## src/rtl/uart_tx_fifo.sv

```systemverilog
// UART transmitter with its own baud timer and a transmit FIFO.
// Frame: start bit, DATA_BITS data bits (LSB first), optional parity bit, STOP_BITS stop bits.
module uart_tx_fifo #(
  parameter int CLKS_PER_BIT = 868,
  parameter int DATA_BITS    = 8,
  parameter int PARITY_MODE  = 0,
  parameter int STOP_BITS    = 1,
  parameter int FIFO_DEPTH   = 16
) (
  input  logic                        clk,
  input  logic                        rst_in,
  input  logic [DATA_BITS-1:0]        tx_data,
  input  logic                        tx_valid,
  output logic                        tx_ready,
  output logic                        tx,
  output logic                        busy,
  output logic                        frame_done,
  output logic [$clog2(FIFO_DEPTH):0] fifo_count
);

  localparam int AW   = $clog2(FIFO_DEPTH);
  localparam int CW   = AW + 1;
  localparam int TW   = $clog2(CLKS_PER_BIT);
  localparam int CNTW = 4;

  localparam logic [TW-1:0]   BIT_LAST   = TW'(CLKS_PER_BIT - 1);
  localparam logic [CNTW-1:0] DATA_LAST  = CNTW'(DATA_BITS - 1);
  localparam logic [CNTW-1:0] STOP_LAST  = CNTW'(STOP_BITS - 1);
  localparam logic            HAS_PARITY = (PARITY_MODE != 0);
  localparam logic            PAR_ODD    = (PARITY_MODE == 2);

  typedef enum logic [2:0] {
    S_IDLE,
    S_START,
    S_DATA,
    S_PARITY,
    S_STOP
  } state_t;

  logic [DATA_BITS-1:0] mem_q [FIFO_DEPTH];
  logic [AW-1:0]        wr_ptr_q, wr_ptr_d;
  logic [AW-1:0]        rd_ptr_q, rd_ptr_d;
  logic [CW-1:0]        count_q, count_d;
  logic                 push;
  logic                 pop;
  logic                 fifo_empty;
  logic [DATA_BITS-1:0] head;

  state_t               state_q, state_d;
  logic [TW-1:0]        timer_q, timer_d;
  logic [CNTW-1:0]      bit_cnt_q, bit_cnt_d;
  logic [DATA_BITS-1:0] shift_q, shift_d;
  logic                 par_q, par_d;
  logic                 tx_q, tx_d;
  logic                 frame_done_q, frame_done_d;
  logic                 bit_end;
  logic                 start_frame;

  assign tx_ready   = (count_q != CW'(FIFO_DEPTH));
  assign push       = tx_valid && tx_ready;
  assign fifo_empty = (count_q == '0);
  assign head       = mem_q[rd_ptr_q];

  assign tx         = tx_q;
  assign frame_done = frame_done_q;
  assign fifo_count = count_q;
  assign busy       = (state_q != S_IDLE) || !fifo_empty;

  always_comb begin
    wr_ptr_d = wr_ptr_q;
    rd_ptr_d = rd_ptr_q;
    count_d  = count_q;
    if (push) wr_ptr_d = wr_ptr_q + 1'b1;
    if (pop)  rd_ptr_d = rd_ptr_q + 1'b1;
    case ({push, pop})
      2'b10:   count_d = count_q + 1'b1;
      2'b01:   count_d = count_q - 1'b1;
      default: count_d = count_q;
    endcase
  end

  // Storage carries no reset; only pointers and count define what is valid.
  always_ff @(posedge clk) begin
    if (push) mem_q[wr_ptr_q] <= tx_data;
  end

  // tx is registered from the current state, so the line trails the FSM by one cycle.
  always_comb begin
    state_d      = state_q;
    timer_d      = timer_q;
    bit_cnt_d    = bit_cnt_q;
    shift_d      = shift_q;
    par_d        = par_q;
    tx_d         = 1'b1;
    frame_done_d = 1'b0;
    start_frame  = 1'b0;
    pop          = 1'b0;
    bit_end      = (timer_q == '0);

    if (state_q != S_IDLE) timer_d = bit_end ? BIT_LAST : timer_q - 1'b1;

    case (state_q)
      S_IDLE: begin
        tx_d = 1'b1;
        if (!fifo_empty) start_frame = 1'b1;
      end
      S_START: begin
        tx_d = 1'b0;
        if (bit_end) begin
          state_d   = S_DATA;
          bit_cnt_d = '0;
        end
      end
      S_DATA: begin
        tx_d = shift_q[0];
        if (bit_end) begin
          shift_d = shift_q >> 1;
          if (bit_cnt_q == DATA_LAST) begin
            state_d   = HAS_PARITY ? S_PARITY : S_STOP;
            bit_cnt_d = '0;
          end else begin
            bit_cnt_d = bit_cnt_q + 1'b1;
          end
        end
      end
      S_PARITY: begin
        tx_d = par_q;
        if (bit_end) begin
          state_d   = S_STOP;
          bit_cnt_d = '0;
        end
      end
      S_STOP: begin
        tx_d = 1'b1;
        if (bit_end) begin
          if (bit_cnt_q == STOP_LAST) begin
            frame_done_d = 1'b1;
            if (!fifo_empty) start_frame = 1'b1;
            else             state_d     = S_IDLE;
          end else begin
            bit_cnt_d = bit_cnt_q + 1'b1;
          end
        end
      end
      default: state_d = S_IDLE;
    endcase

    // Latch the head word and its parity at pop so later tx_data changes cannot leak in.
    if (start_frame) begin
      pop     = 1'b1;
      shift_d = head;
      par_d   = (^head) ^ PAR_ODD;
      state_d = S_START;
      timer_d = BIT_LAST;
    end
  end

  always_ff @(posedge clk) begin
    if (rst_in) begin
      wr_ptr_q     <= '0;
      rd_ptr_q     <= '0;
      count_q      <= '0;
      state_q      <= S_IDLE;
      timer_q      <= '0;
      bit_cnt_q    <= '0;
      tx_q         <= 1'b1;
      frame_done_q <= 1'b0;
    end else begin
      wr_ptr_q     <= wr_ptr_d;
      rd_ptr_q     <= rd_ptr_d;
      count_q      <= count_d;
      state_q      <= state_d;
      timer_q      <= timer_d;
      bit_cnt_q    <= bit_cnt_d;
      tx_q         <= tx_d;
      frame_done_q <= frame_done_d;
    end
  end

  always_ff @(posedge clk) begin
    shift_q <= shift_d;
    par_q   <= par_d;
  end

endmodule

```

## config.mk

```make
export PLATFORM = ihp-sg13g2
export DESIGN_NAME = uart_tx_fifo
export DESIGN_NICKNAME = d
export VERILOG_FILES = /design/src/rtl/uart_tx_fifo.sv
export SDC_FILE = /design/constraint.sdc
export NUM_CORES = 1
export LEC_CHECK = 0
export ABC_AREA = 1
export BUFFER_PORTS_ARGS = -buffer_cell sg13g2_buf_1
export CAP_MARGIN = 5
export CORE_MARGIN = 18
export CORE_UTILIZATION = 61
export DETAILED_ROUTE_END_ITERATION = 10
export PLACE_DENSITY_LB_ADDON = 0.05
export SYNTH_ARGS = -nofsm -noshare
export SYNTH_HDL_FRONTEND = slang
export SYNTH_SLANG_ARGS = --single-unit
```

## constraint.sdc

```tcl
create_clock -name clk -period 1.8 [get_ports clk]
set_input_delay 0.27 -clock clk [delete_from_list [all_inputs] [get_ports clk]]
set_output_delay 0.27 -clock clk [all_outputs]
set_load 0.01 [all_outputs]
```

==> results of run 1 <==
-- cell type report --
cell class | instances | area [µm²] | area share, %
timing repair buffer | 131 | 1120 | 5.95
multi-input combinational | 658 | 5770 | 30.7
sequential | 173 | 8480 | 45.1
clock inverter | 13 | 70.8 | 0.376
clock buffer | 49 | 1500 | 8.00
inverter | 111 | 613 | 3.26
tie | 173 | 1260 | 6.67
-- timing repair --
item                                    in CTS  in global routing
setup buffers                                0                  9
endpoints found under the hold margin        0                  0
endpoints found under the setup margin       0                  9
gates resized for setup                      0                 15
-- through the flow --
step           utilization, %  hold slack (ps)  area (µm²)  cells
3_3_place_gp             70.0              273       17100   1236
5_1_grt                  76.9              117       18800   1308
6_report                 76.9              132       18800   1308
3_5_place_dp             70.0              280       17100   1237
4_1_cts                  76.4              115       18700   1299
2_1_floorplan               -              257       16500   1173
-- flip-flops by register name, summed over array words and instances (netlist names), named ones only --
name	flops
bit_cnt_q	4
fifo_count	5
frame_done	1
mem_q	128
par_q	1
rd_ptr_q	4
shift_q	8
state_q	3
timer_q	10
tx	1
wr_ptr_q	4
-- power groups by stage --
stage               Sequential, mW  Combinational (mW)  Clock (mW)
global placement              6.48                2.74           0
floorplan                     6.39                2.11           0
finish                        6.45                2.98        3.90
CTS                           6.45                2.85        3.93
global route                  6.50                3.34        4.10
detailed placement            6.49                2.81           0
-- tightest hold or removal path, cell delays in order --
cell     delay [ps]
buf_1            50
inv_1            70
o21ai_1          70
-- Yosys cell counts (2+ instances only) --
master    count
a21o_1        2
a21oi_1      73
a221oi_1      5
a22oi_1       3
and2_1        2
buf_1        53
buf_2         4
dfrbpq_1    173
inv_1       110
nand2_1     182
nand2_2       9
nand2b_1     29
nand3_1      70
nand4_1       5
nor2_1       32
nor2_2        4
nor2b_1       3
nor2b_2       2
nor3_1       20
nor4_2        2
o21ai_1     200
xnor2_1       8
xor2_1        4
-- cells by family after synthesis --
family                    Yosys count  synth area share, %
xor gates and xnor gates           12                 1.14
other                               1               0.0474
buffers and inverters             169                 6.87
DFF                               173                 55.4
AOI/OAI and AO/OA                 284                 17.1
and+or+nand+nor                   362                 19.4
-- metal layers --
layer	global-route usage (%)	share of wire, %	vias to the layer above	wire length [µm]
Metal1	-	-	3869	-
Metal2	25.2	53	3262	14800
Metal3	16.1	43	197	12000
Metal4	0.189	4.2	0	1180
Metal5	0	0	-	0
-- how the worst min path moves through the flow --
stage / cells after the start / end / startpoint / slack [ps]
finish: 3 / mem_q[5][7]$_DFFE_PP_ / tx_data[7] / 130
global route: 3 / mem_q[5][7]$_DFFE_PP_ / tx_data[7] / 120
CTS: 3 / mem_q[5][7]$_DFFE_PP_ / tx_data[7] / 120
detailed placement: 2 / mem_q[8][0]$_DFFE_PP_ / mem_q[8][0]$_DFFE_PP_ / 280
global placement: 1 / flip-flop / rd_ptr_q[3]$_SDFFE_PP0P_ / 270
floorplan: 1 / flip-flop / rd_ptr_q[3]$_SDFFE_PP0P_ / 260
==> summary.md, run 1 <==
| Metric | Value |
|---|---|
| Routability cong. | 0.470 |
| Synth area leaders | dfrbpq_1 (55%), o21ai_1 (12%), nand2_1 (8.6%) |
| Post-synthesis cell area | between 0.015 and 0.02 mm² |
| VDD IR max | between 10 and 15 mV |
| Syn Inst Count | roughly 1000 |
| Worst Path Arrival | roughly 2000 ps |
| Least-Margin Pin Slew | approximately 290 ps |
| Sequential element share of the synthesized area | between 50% and 60% |
| Main synth FF type | dfrbpq_1 |
| Setup WS post-layout | 21.6 ps |
| CP most frequent cell | nand2_2 |
| Row count | a little over 40 |
| # nets final | between 1000 and 1500 |
| Routed wire per std cell | between 20 and 25 µm |
| Commonest cells after routing, fill and taps aside | o21ai_1 (200), nand2_1 (181), tiehi (173), dfrbpq_1 (172), inv_1 (119) |
| N_taps | 0 |
| Combinational group share of total power | between 20% and 30% |
| First-pass GRT wire length | approximately 44 mm |
| Synth area leader | dfrbpq_1 |
| Deepest clock path buffer count | 3 |
| Initial DRC count | between 400 and 500 |
| Vias post-DR | approximately 7300 |
| R2r startpoint | timer_q[1]$_SDFFE_PP0P_ |
| Design Power | 13.3 mW |
| P_int | about 10 mW |
| Global Route Usage Sum | between 10% and 20% |
| Ys Warns | 1 |
| Slew margin rel. | approximately nine tenths |
| Share of total power in the clock network | between 20% and 30% |
| Share of layout cells above drive strength 1 | just under 8% |
| Maximum fanout along the worst path | 4 |
| CP max-delay cell | nor4_2 |
| Failing checks | fanout limit |
| Die area | 0.0378 mm² |
| WP depth | 15 |
| Critical Path End | fifo_count[4]$_SDFFE_PP0P_ |
| CP Capture Type | flip-flop |
| Worst r2r dst | fifo_count[4]$_SDFFE_PP0P_ |
| Clk sinks | 173 |
| Placed wire-length estimate | roughly 20 mm |
| Clock skew after layout | about 7.4 ps |
| Lkg Pwr | 461 nW |
| Skew-Pair Late Insertion Delay | about 370 ps |
| CTS Root Cell | buf_8 |
| CTS tree | built |
| R2R cell count | 15 |
| FILL cells | 1092 |
| Crit-path leading delay family | simple AND/OR/NAND/NOR gates |
| Pre-CTS setup slack | 28.5 ps |
| CTS Hold Bufs | 0 |
| Final period utilization | 98.8% |
| Tightest Hold Check Type | in -> reg |
| Initial Utilization | between 60 and 70% |
| PwrDens | around 710 mW/mm² |
| Pin count of the biggest net entering global routing | 17 |
| Final Critical Period | between 1500 and 2000 ps |
| Syn_area_per_cell | roughly 15 µm² |
| TritonCTS Buffers | 49 |
| Max-slew violation count | 0 |
| NetSw | roughly 3.3 mW |
| Max_cap viols | 0 |
| Vias in the first global route | between 7000 and 8000 |
| Final setup violation count | 0 |
| Flop and latch count out of synthesis | roughly 170 |
| First-pass iteration count of the detailed router | 5 |
| Netlist cell types | 29 |
| Type of origin of the critical path | flip-flop |
| Hold Fails Final Rpt | 0 |
| CP max stage delay | around 260 ps |
| Core box area | 0.0245 mm² |
| CP Cell Sequence | nor2_2 -> nand4_1 -> nor4_2 -> nand4_1 -> nand2_2 -> nand2_2 -> buf_2 -> nand2_2 -> a21oi_2 -> nor2b_2 -> nand2_2 -> nand2_2 -> nand2_2 -> nand2_2 -> nor2b_2 |
| Final wirelength | approximately 28 mm |
| ANT cells | 0 |
| Required time of the critical path | a little over 2000 ps |
| Synth top area share | 55.4% |
| Die boundary width | a little under 200 µm |
| Crit path launch | timer_q[1]$_SDFFE_PP0P_ |
| Leading cell type in the layout, fill and taps excluded | o21ai_1 |
| Worst-path clk slew | 30 ps |
| Post-route ant nets | 0 |
| Upper clock frequency limit | around 0.56 GHz |
| Setup TNS | 0 ps |
| Layout area overhead | 23.0% |
| I/O pins | 20 |
| Status | finished, violations left |
| Grt total ovfl | 0 |
| Initial antenna violation count | 0 |
| Chip Height | roughly 190 µm |
| Residual DRC | 0 |
| Max-fanout violation count | 1 |
| H-Tree Depth | 5 |
| Vias per cell | 5.60 |
| CP bufs+invs | 1 |
| Crit path kind | reg -> reg |
| Sequential Power Share | between 40% and 50% |
| Switching portion of total power | between 20 and 30% |
| Port Buffers | 19 |
| R2r setup slk | roughly 22 ps |
(Power assumes the default switching activity.)
==> inputs of run 2 (changes only) <==
ABC_AREA = default   (was 1)
BUFFER_PORTS_ARGS = default   (was -buffer_cell sg13g2_buf_1)
CORE_UTILIZATION = 62   (was 61)
DONT_BUFFER_PORTS = 1   (was default)
TNS_END_PERCENT = 50   (was default)
==> summary.md, run 2 <==
| Metric | Value |
|---|---|
| Top cells by count, synth | dfrbpq_1 (173), mux2_1 (140), nand2_1 (40), buf_1 (34), nor2_1 (34) (was o21ai_1 (200), nand2_1 (182), dfrbpq_1 (173), inv_1 (110), a21oi_1 (73)) |
| Routability cong. | 0.480 (was 0.470) |
| Final wirelength | 23.5 mm (was 28.0 mm) |
| Hold Fails Final Rpt | 0 (unchanged) |
| Design Power | 12.2 mW (was 13.3 mW) |
| Slew margin rel. | 71.1% (was 88.5%) |
| Worst-path clk slew | 30 ps (about the same) |
| Ys Warns | 1 (unchanged) |
| Largest reg by FF count | mem_q (unchanged) |
| Placed cell area | 0.0159 mm² (was 0.0171 mm²) |
| Setup TNS | 0 ps (unchanged) |
| Global Route Usage Sum | 8.96% (was 10.1%) |
| Vias per cell | 6.01 (was 5.60) |
| Post-route ant nets | 0 (unchanged) |
| FILL cells | 989 (was 1092) |
| Syn Inst Count | 638 (was 1001) |
| Post-CTS sizing | 0 (unchanged) |
| ANT cells | 0 (unchanged) |
| CP max stage delay | 250 ps (was 260 ps) |
| Vias in the first global route | 5579 (was 7168) |
| Required time of the critical path | 2050 ps (about the same) |
| Final Critical Period | 1640 ps (was 1780 ps) |
| Routed wire per std cell | 27.8 µm (was 21.4 µm) |
| Commonest cells after routing, fill and taps aside | dfrbpq_1 (173), tiehi (173), mux2_1 (140), nand2_1 (40), nor2_1 (34) (was o21ai_1 (200), nand2_1 (181), tiehi (173), dfrbpq_1 (172), inv_1 (119)) |
| Max-slew violation count | 0 (unchanged) |
| Deepest clock path buffer count | 3 (unchanged) |
| Final period utilization | 91.0% (was 98.8%) |
| RSZ-0062 raised after global routing | no |
| CTS tree | built (unchanged) |
| Lkg Pwr | 531 nW (was 461 nW) |
| Crit path kind | reg -> reg (unchanged) |
| Sequential Area | 0.00848 mm² (about the same) |
| Placed wire-length estimate | 17.0 mm (was 20.4 mm) |
| Least-Margin Pin Slew | 724 ps (was 288 ps) |
| Vias post-DR | 5073 (was 7328) |
| Count leader, synth | dfrbpq_1 (was o21ai_1) |
| CP Cell Sequence | nor4_2 -> nand4_1 -> a221oi_1 -> buf_1 -> and2_2 -> a22oi_1 -> xor2_1 -> nor2_1 (was nor2_2 -> nand4_1 -> nor4_2 -> nand4_1 -> nand2_2 -> nand2_2 -> buf_2 -> nand2_2 -> a21oi_2 -> nor2b_2 -> nand2_2 -> nand2_2 -> nand2_2 -> nand2_2 -> nor2b_2) |
| Initial antenna violation count | 0 (unchanged) |
| Sequential element share of the synthesized area | 56.2% (was 55.4%) |
| Synth area leaders | dfrbpq_1 (56%), mux2_1 (17%), mux4_1 (8.1%) (was dfrbpq_1 (55%), o21ai_1 (12%), nand2_1 (8.6%)) |
| N_taps | 0 (unchanged) |
| Upper clock frequency limit | 0.610 GHz (was 0.562 GHz) |
| Type of origin of the critical path | flip-flop (unchanged) |
| Die area | 0.0369 mm² (was 0.0378 mm²) |
| Flop and latch count out of synthesis | 173 (unchanged) |
| VDD IR max | 6.27 mV (was 12.2 mV) |
| CP max-delay cell | a221oi_1 (was nor4_2) |
| Initial Utilization | 62.6% (was 62.5%) |
| Synth area leader | dfrbpq_1 (unchanged) |
| Core box area | 0.0241 mm² (was 0.0245 mm²) |
| Tightest Hold Check Type | in -> reg (unchanged) |
| First-pass GRT wire length | 37.8 mm (was 44.1 mm) |
| Chip Height | 192 µm (was 194 µm) |
| Port Buffers | 0 (was 19) |
| Max_cap viols | 0 (unchanged) |
| CTS Root Cell | buf_8 (unchanged) |
| # nets final | 844 (was 1308) |
| Initial DRC count | 285 (was 439) |
| Worst Path Arrival | 1890 ps (was 2030 ps) |
| Synth top area share | 56.2% (was 55.4%) |
| Max FFs per register | 128 (unchanged) |
| Syn_area_per_cell | 23.6 µm² (was 15.3 µm²) |
| I/O pins | 20 (unchanged) |
| Clk sinks | 173 (unchanged) |
| Status | finished, violations left (unchanged) |
| CP Capture Type | flip-flop (unchanged) |
| Post-CTS setup buffer count | 0 (unchanged) |
| Skew-Pair Late Insertion Delay | 370 ps (about the same) |
| H-Tree Depth | 5 (unchanged) |
| Maximum fanout along the worst path | 7 (was 4) |
| Post-synthesis cell area | 0.0151 mm² (was 0.0153 mm²) |
| Share of layout cells above drive strength 1 | 7.23% (was 7.95%) |
| Crit-path leading delay family | simple AND/OR/NAND/NOR gates (unchanged) |
| Biggest regs | mem_q: 128 flops, timer_q: 10 flops, shift_q: 8 flops (unchanged) |
| Design area | 0.0175 mm² (was 0.0188 mm²) |
| Row count | 41 (unchanged) |
| Max-fanout violation count | 1 (unchanged) |
| TritonCTS Buffers | 49 (unchanged) |
| Final setup violation count | 0 (unchanged) |
| Residual DRC | 0 (unchanged) |
| Area occupied by multi-input gates | 0.00589 mm² (was 0.00577 mm²) |
| First-pass iteration count of the detailed router | 6 (was 5) |
| Layout area overhead | 16.3% (was 23.0%) |
| PwrDens | 696 mW/mm² (was 709 mW/mm²) |
| Pin count of the biggest net entering global routing | 30 (was 17) |
| Netlist cell types | 33 (was 29) |
| Clock skew after layout | 6.81 ps (was 7.37 ps) |
| CP bufs+invs | 1 (unchanged) |
| Main synth FF type | dfrbpq_1 (unchanged) |
| Die boundary width | 192 µm (was 194 µm) |
| Final core occ | 72.8% (was 76.9%) |
| Failing checks | fanout limit (unchanged) |
| Grt total ovfl | 0 (unchanged) |
[run 2: cell types whose count changed in the layout (fill, tap and decap cells not counted), sizes merged, moves of 8 or more]
| cell | change |
|---|---|
| nand2b | -26 |
| a21oi | -62 |
| nand2 | -151 |
| nor2b | +14 |
| inv | -103 |
| mux4 | +32 |
| o21ai | -183 |
| and2 | +8 |
| a22oi | +18 |
| nand3 | -61 |
| mux2 | +140 |
| buf | -98 |
[run 2: logic make-up (layout without fill, tap and decap cells)]
group	Yosys count	after routing	share of synthesized area, %
xor gates and xnor gates	23	23	2.21
buffers and inverters	71	105	4.73
muxes	172	172	24.9
AOI/OAI and AO/OA	52	52	3.45
DFF	173	173	56.2
and+or+nand+nor	146	146	8.46
other	1	173	0.0481
[run 2: power by group]
| group | internal [mW] | total, mW | switching, mW |
|---|---|---|---|
| clock network | 2.66 | 3.90 | 1.24 |
| logic | 1.06 | 2.09 | 1.03 |
| registers | 5.98 | 6.22 | 0.244 |
| total | 9.70 | 12.2 | 2.51 |
[run 2: cell type report]
class                   instances  share of cell area [%]
clock buffers                  49                    8.58
clock inverters                13                   0.403
inverters                       8                   0.248
multi-input cells             393                    33.6
flip-flops and latches        173                    48.3
tie cells                     173                    7.16
repair buffers                 35                    1.71
[run 2: timing repair]
action                                 4_1_cts  5_1_grt
hold buffers                                 1        1
endpoints found under the hold margin       32        1
setup endpoints to repair                    0        0
[run 2: per-stage QoR]
stage | hold WS, ps | cells | setup slack, ps
6_report | 26.7 | 844 | 161
3_5_place_dp | 288 | 776 | 140
2_1_floorplan | 263 | 810 | 370
5_1_grt | 2.67 | 844 | 13.0
4_1_cts | 5.81 | 839 | 139
3_3_place_gp | 286 | 776 | 182
[run 2: worst paths after layout]
path | from | to | slack [ps] | cells past startpoint
max | bit_cnt_q[0]$_SDFFE_PP0P_ | fifo_count[1]$_SDFFE_PP0P_ | 160 | 8
max reg2reg | bit_cnt_q[0]$_SDFFE_PP0P_ | fifo_count[1]$_SDFFE_PP0P_ | 160 | 8
min | tx_data[0] | mem_q[11][0]$_DFFE_PP_ | 30 | 1
min reg2reg | par_q$_DFFE_PP_ | par_q$_DFFE_PP_ | 300 | 2
[run 2: routing by layer]
| metal | routed length, µm | global-route usage [%] | up-vias |
|---|---|---|---|
| Metal1 | - | - | 2658 |
| Metal2 | 12600 | 22.3 | 2328 |
| Metal3 | 10400 | 14.2 | 87 |
| Metal4 | 483 | 0.255 | 0 |
| Metal5 | 0 | 0 | - |
==> inputs of run 3 (changes only) <==
CORE_MARGIN = 24   (was 18)
==> summary.md, run 3 (same netlist as run 2, synthesis figures left out) <==
| Metric | Value |
|---|---|
| Largest reg by FF count | mem_q (unchanged) |
| Clk sinks | 173 (unchanged) |
| Biggest regs | mem_q: 128 flops, timer_q: 10 flops, shift_q: 8 flops (unchanged) |
| Die boundary width | 204 µm (was 192 µm) |
| CP max stage delay | 270 ps (was 250 ps) |
| First-pass GRT wire length | 38.4 mm (was 37.8 mm) |
| Max-fanout violation count | 1 (unchanged) |
| Commonest cells after routing, fill and taps aside | dfrbpq_1 (173), tiehi (173), mux2_1 (140), nand2_1 (40) (was dfrbpq_1 (173), tiehi (173), mux2_1 (140), nand2_1 (40), nor2_1 (34)) |
| Max FFs per register | 128 (unchanged) |
| Residual DRC | 0 (unchanged) |
| Metal3 wire length | 11.5 mm (was 10.4 mm) |
| Lkg Pwr | 496 nW (was 531 nW) |
| Core box area | 0.0235 mm² (was 0.0241 mm²) |
| Row count | 40 (was 41) |
| Slew margin rel. | 66.9% (was 71.1%) |
| Tightest Hold Check Type | in -> reg (unchanged) |
| Max-slew violation count | 0 (unchanged) |
| Placed wire-length estimate | 17.1 mm (was 17.0 mm) |
| Metal4 WL | 208 µm (was 483 µm) |
| Post-CTS sizing | 0 (unchanged) |
| Share of layout cells above drive strength 1 | 7.68% (was 7.23%) |
| Crit path launch | timer_q[0]$_SDFFE_PP0P_ (was bit_cnt_q[0]$_SDFFE_PP0P_) |
| CP max-delay cell | nor4_2 (was a221oi_1) |
| Initial antenna violation count | 0 (unchanged) |
| VDD IR max | 6.18 mV (was 6.27 mV) |
| Hold Startpoint | rst_in (was tx_data[0]) |
| First-pass iteration count of the detailed router | 4 (was 6) |
| Final setup violation count | 0 (unchanged) |
| Hold Fails Final Rpt | 0 (unchanged) |
| Type of origin of the critical path | flip-flop (unchanged) |
| Vias post-DR | 5069 (was 5073) |
| Pin count of the biggest net entering global routing | 29 (was 30) |
| Max_cap viols | 0 (unchanged) |
| Initial DRC count | 265 (was 285) |
| PwrDens | 698 mW/mm² (was 696 mW/mm²) |
| Vias per cell | 5.99 (was 6.01) |
| Routed wire per std cell | 29.0 µm (was 27.8 µm) |
| Final period utilization | 91.3% (was 91.0%) |
| Worst Path Arrival | 1880 ps (was 1890 ps) |
| Skew-Pair Late Insertion Delay | 370 ps (about the same) |
| Worst hold margin | 28.5 ps (was 26.7 ps) |
| Finished Layout Cells | 846 (was 844) |
| Wl on Metal2 | 12.8 mm (was 12.6 mm) |
| CP Capture Type | flip-flop (unchanged) |
| Clock skew after layout | 6.64 ps (was 6.81 ps) |
| Least-Margin Pin Slew | 829 ps (was 724 ps) |
| Vias in the first global route | 5497 (was 5579) |
| Required time of the critical path | 2040 ps (was 2050 ps) |
| Failing checks | fanout limit (unchanged) |
| Post-route ant nets | 0 (unchanged) |
| Chip Height | 204 µm (was 192 µm) |
| CTS Root Cell | buf_8 (unchanged) |
| ANT cells | 0 (unchanged) |
| # nets final | 846 (was 844) |
| I/O pins | 20 (unchanged) |
| Initial Utilization | 64.2% (was 62.6%) |
| TritonCTS Buffers | 49 (unchanged) |
| Setup TNS | 0 ps (unchanged) |
| Placed cell count | 777 (was 776) |
| Port Buffers | 0 (unchanged) |
| RSZ-0062 raised after global routing | no (unchanged) |
| Crit path kind | reg -> reg (unchanged) |
| Die area | 0.0416 mm² (was 0.0369 mm²) |
| N_taps | 0 (unchanged) |
| Global Route Usage Sum | 8.01% (was 8.96%) |
| Layout area overhead | 16.5% (was 16.3%) |
| Final wirelength | 24.6 mm (was 23.5 mm) |
| Upper clock frequency limit | 0.608 GHz (was 0.610 GHz) |
| Grt total ovfl | 0 (unchanged) |
| H-Tree Depth | 5 (unchanged) |
| Final Critical Period | 1640 ps (about the same) |
| CTS tree | built (unchanged) |
| Maximum fanout along the worst path | 7 (unchanged) |
| Routability cong. | 0.482 (was 0.480) |
| R2r startpoint | timer_q[0]$_SDFFE_PP0P_ (was bit_cnt_q[0]$_SDFFE_PP0P_) |
| CP Cell Sequence | nor4_2 -> nand4_1 -> buf_2 -> a221oi_1 -> buf_1 -> and2_2 -> a22oi_1 -> xor2_1 -> nor2_1 (was nor4_2 -> nand4_1 -> a221oi_1 -> buf_1 -> and2_2 -> a22oi_1 -> xor2_1 -> nor2_1) |
| Deepest clock path buffer count | 3 (unchanged) |
| Status | finished, violations left (unchanged) |
| Worst-path clk slew | 30 ps (about the same) |
-- run 3: stage by stage --
step	setup WS (ps)	util, %	area (µm²)	power, mW
after floorplan	370	-	16300	7.93
after global placement	176	67.7	15900	8.30
after detailed placement	155	67.7	15900	8.36
after CTS	127	74.6	17500	12.3
after global routing	14.6	74.7	17600	12.7
final	156	74.7	17600	12.3
-- run 3: path summary, 6_finish.rpt --
| path | endpoint | slack (ps) | cells past startpoint |
|---|---|---|---|
| setup / recovery | fifo_count[2]$_SDFFE_PP0P_ | 160 | 9 |
| hold / removal | tx$_SDFF_PP1_ | 30 | 1 |
| setup reg to reg | fifo_count[2]$_SDFFE_PP0P_ | 160 | 9 |
| hold reg to reg | shift_q[7]$_SDFFCE_PN0P_ | 290 | 2 |
-- run 3: power breakdown --
group	internal, mW	switching, mW	total [mW]
Combinational	1.08	1.05	2.14
Clock	2.66	1.25	3.90
Sequential	5.98	0.242	6.22
Total	9.72	2.54	12.3
-- run 3: metal layers --
metal / global-route usage (%) / share of wire, % / vias to the layer above
Metal2: 19.0 / 52 / 2342
Metal4: 0 / 0.85 / 0
Metal1: - / - / 2662
Metal5: 0 / 0 / -
Metal3: 13.6 / 47 / 65
-- run 3: layout make-up --
class	instances	area, µm²
repair buffers	37	330
multi-input cells	393	5890
flip-flops and latches	173	8480
clock buffers	49	1500
inverters	8	43.5
tie cells	173	1260
fillers	922	5950
clock inverters	13	70.8
-- run 3: critical path, delay by kind of cell (launching register included) --
family,cells,cell delay [ps]
AOI/OAI and AO/OA,2,210
xor gates and xnor gates,1,110
DFF,1,220
and+or+nand+nor,4,650
buffers and inverters,2,320
-- run 3: timing repair --
item                                   in CTS  in global routing
setup endpoints to repair                   0                  7
hold buffers                                2                  0
setup buffers                               0                  1
endpoints found under the hold margin      30                  0
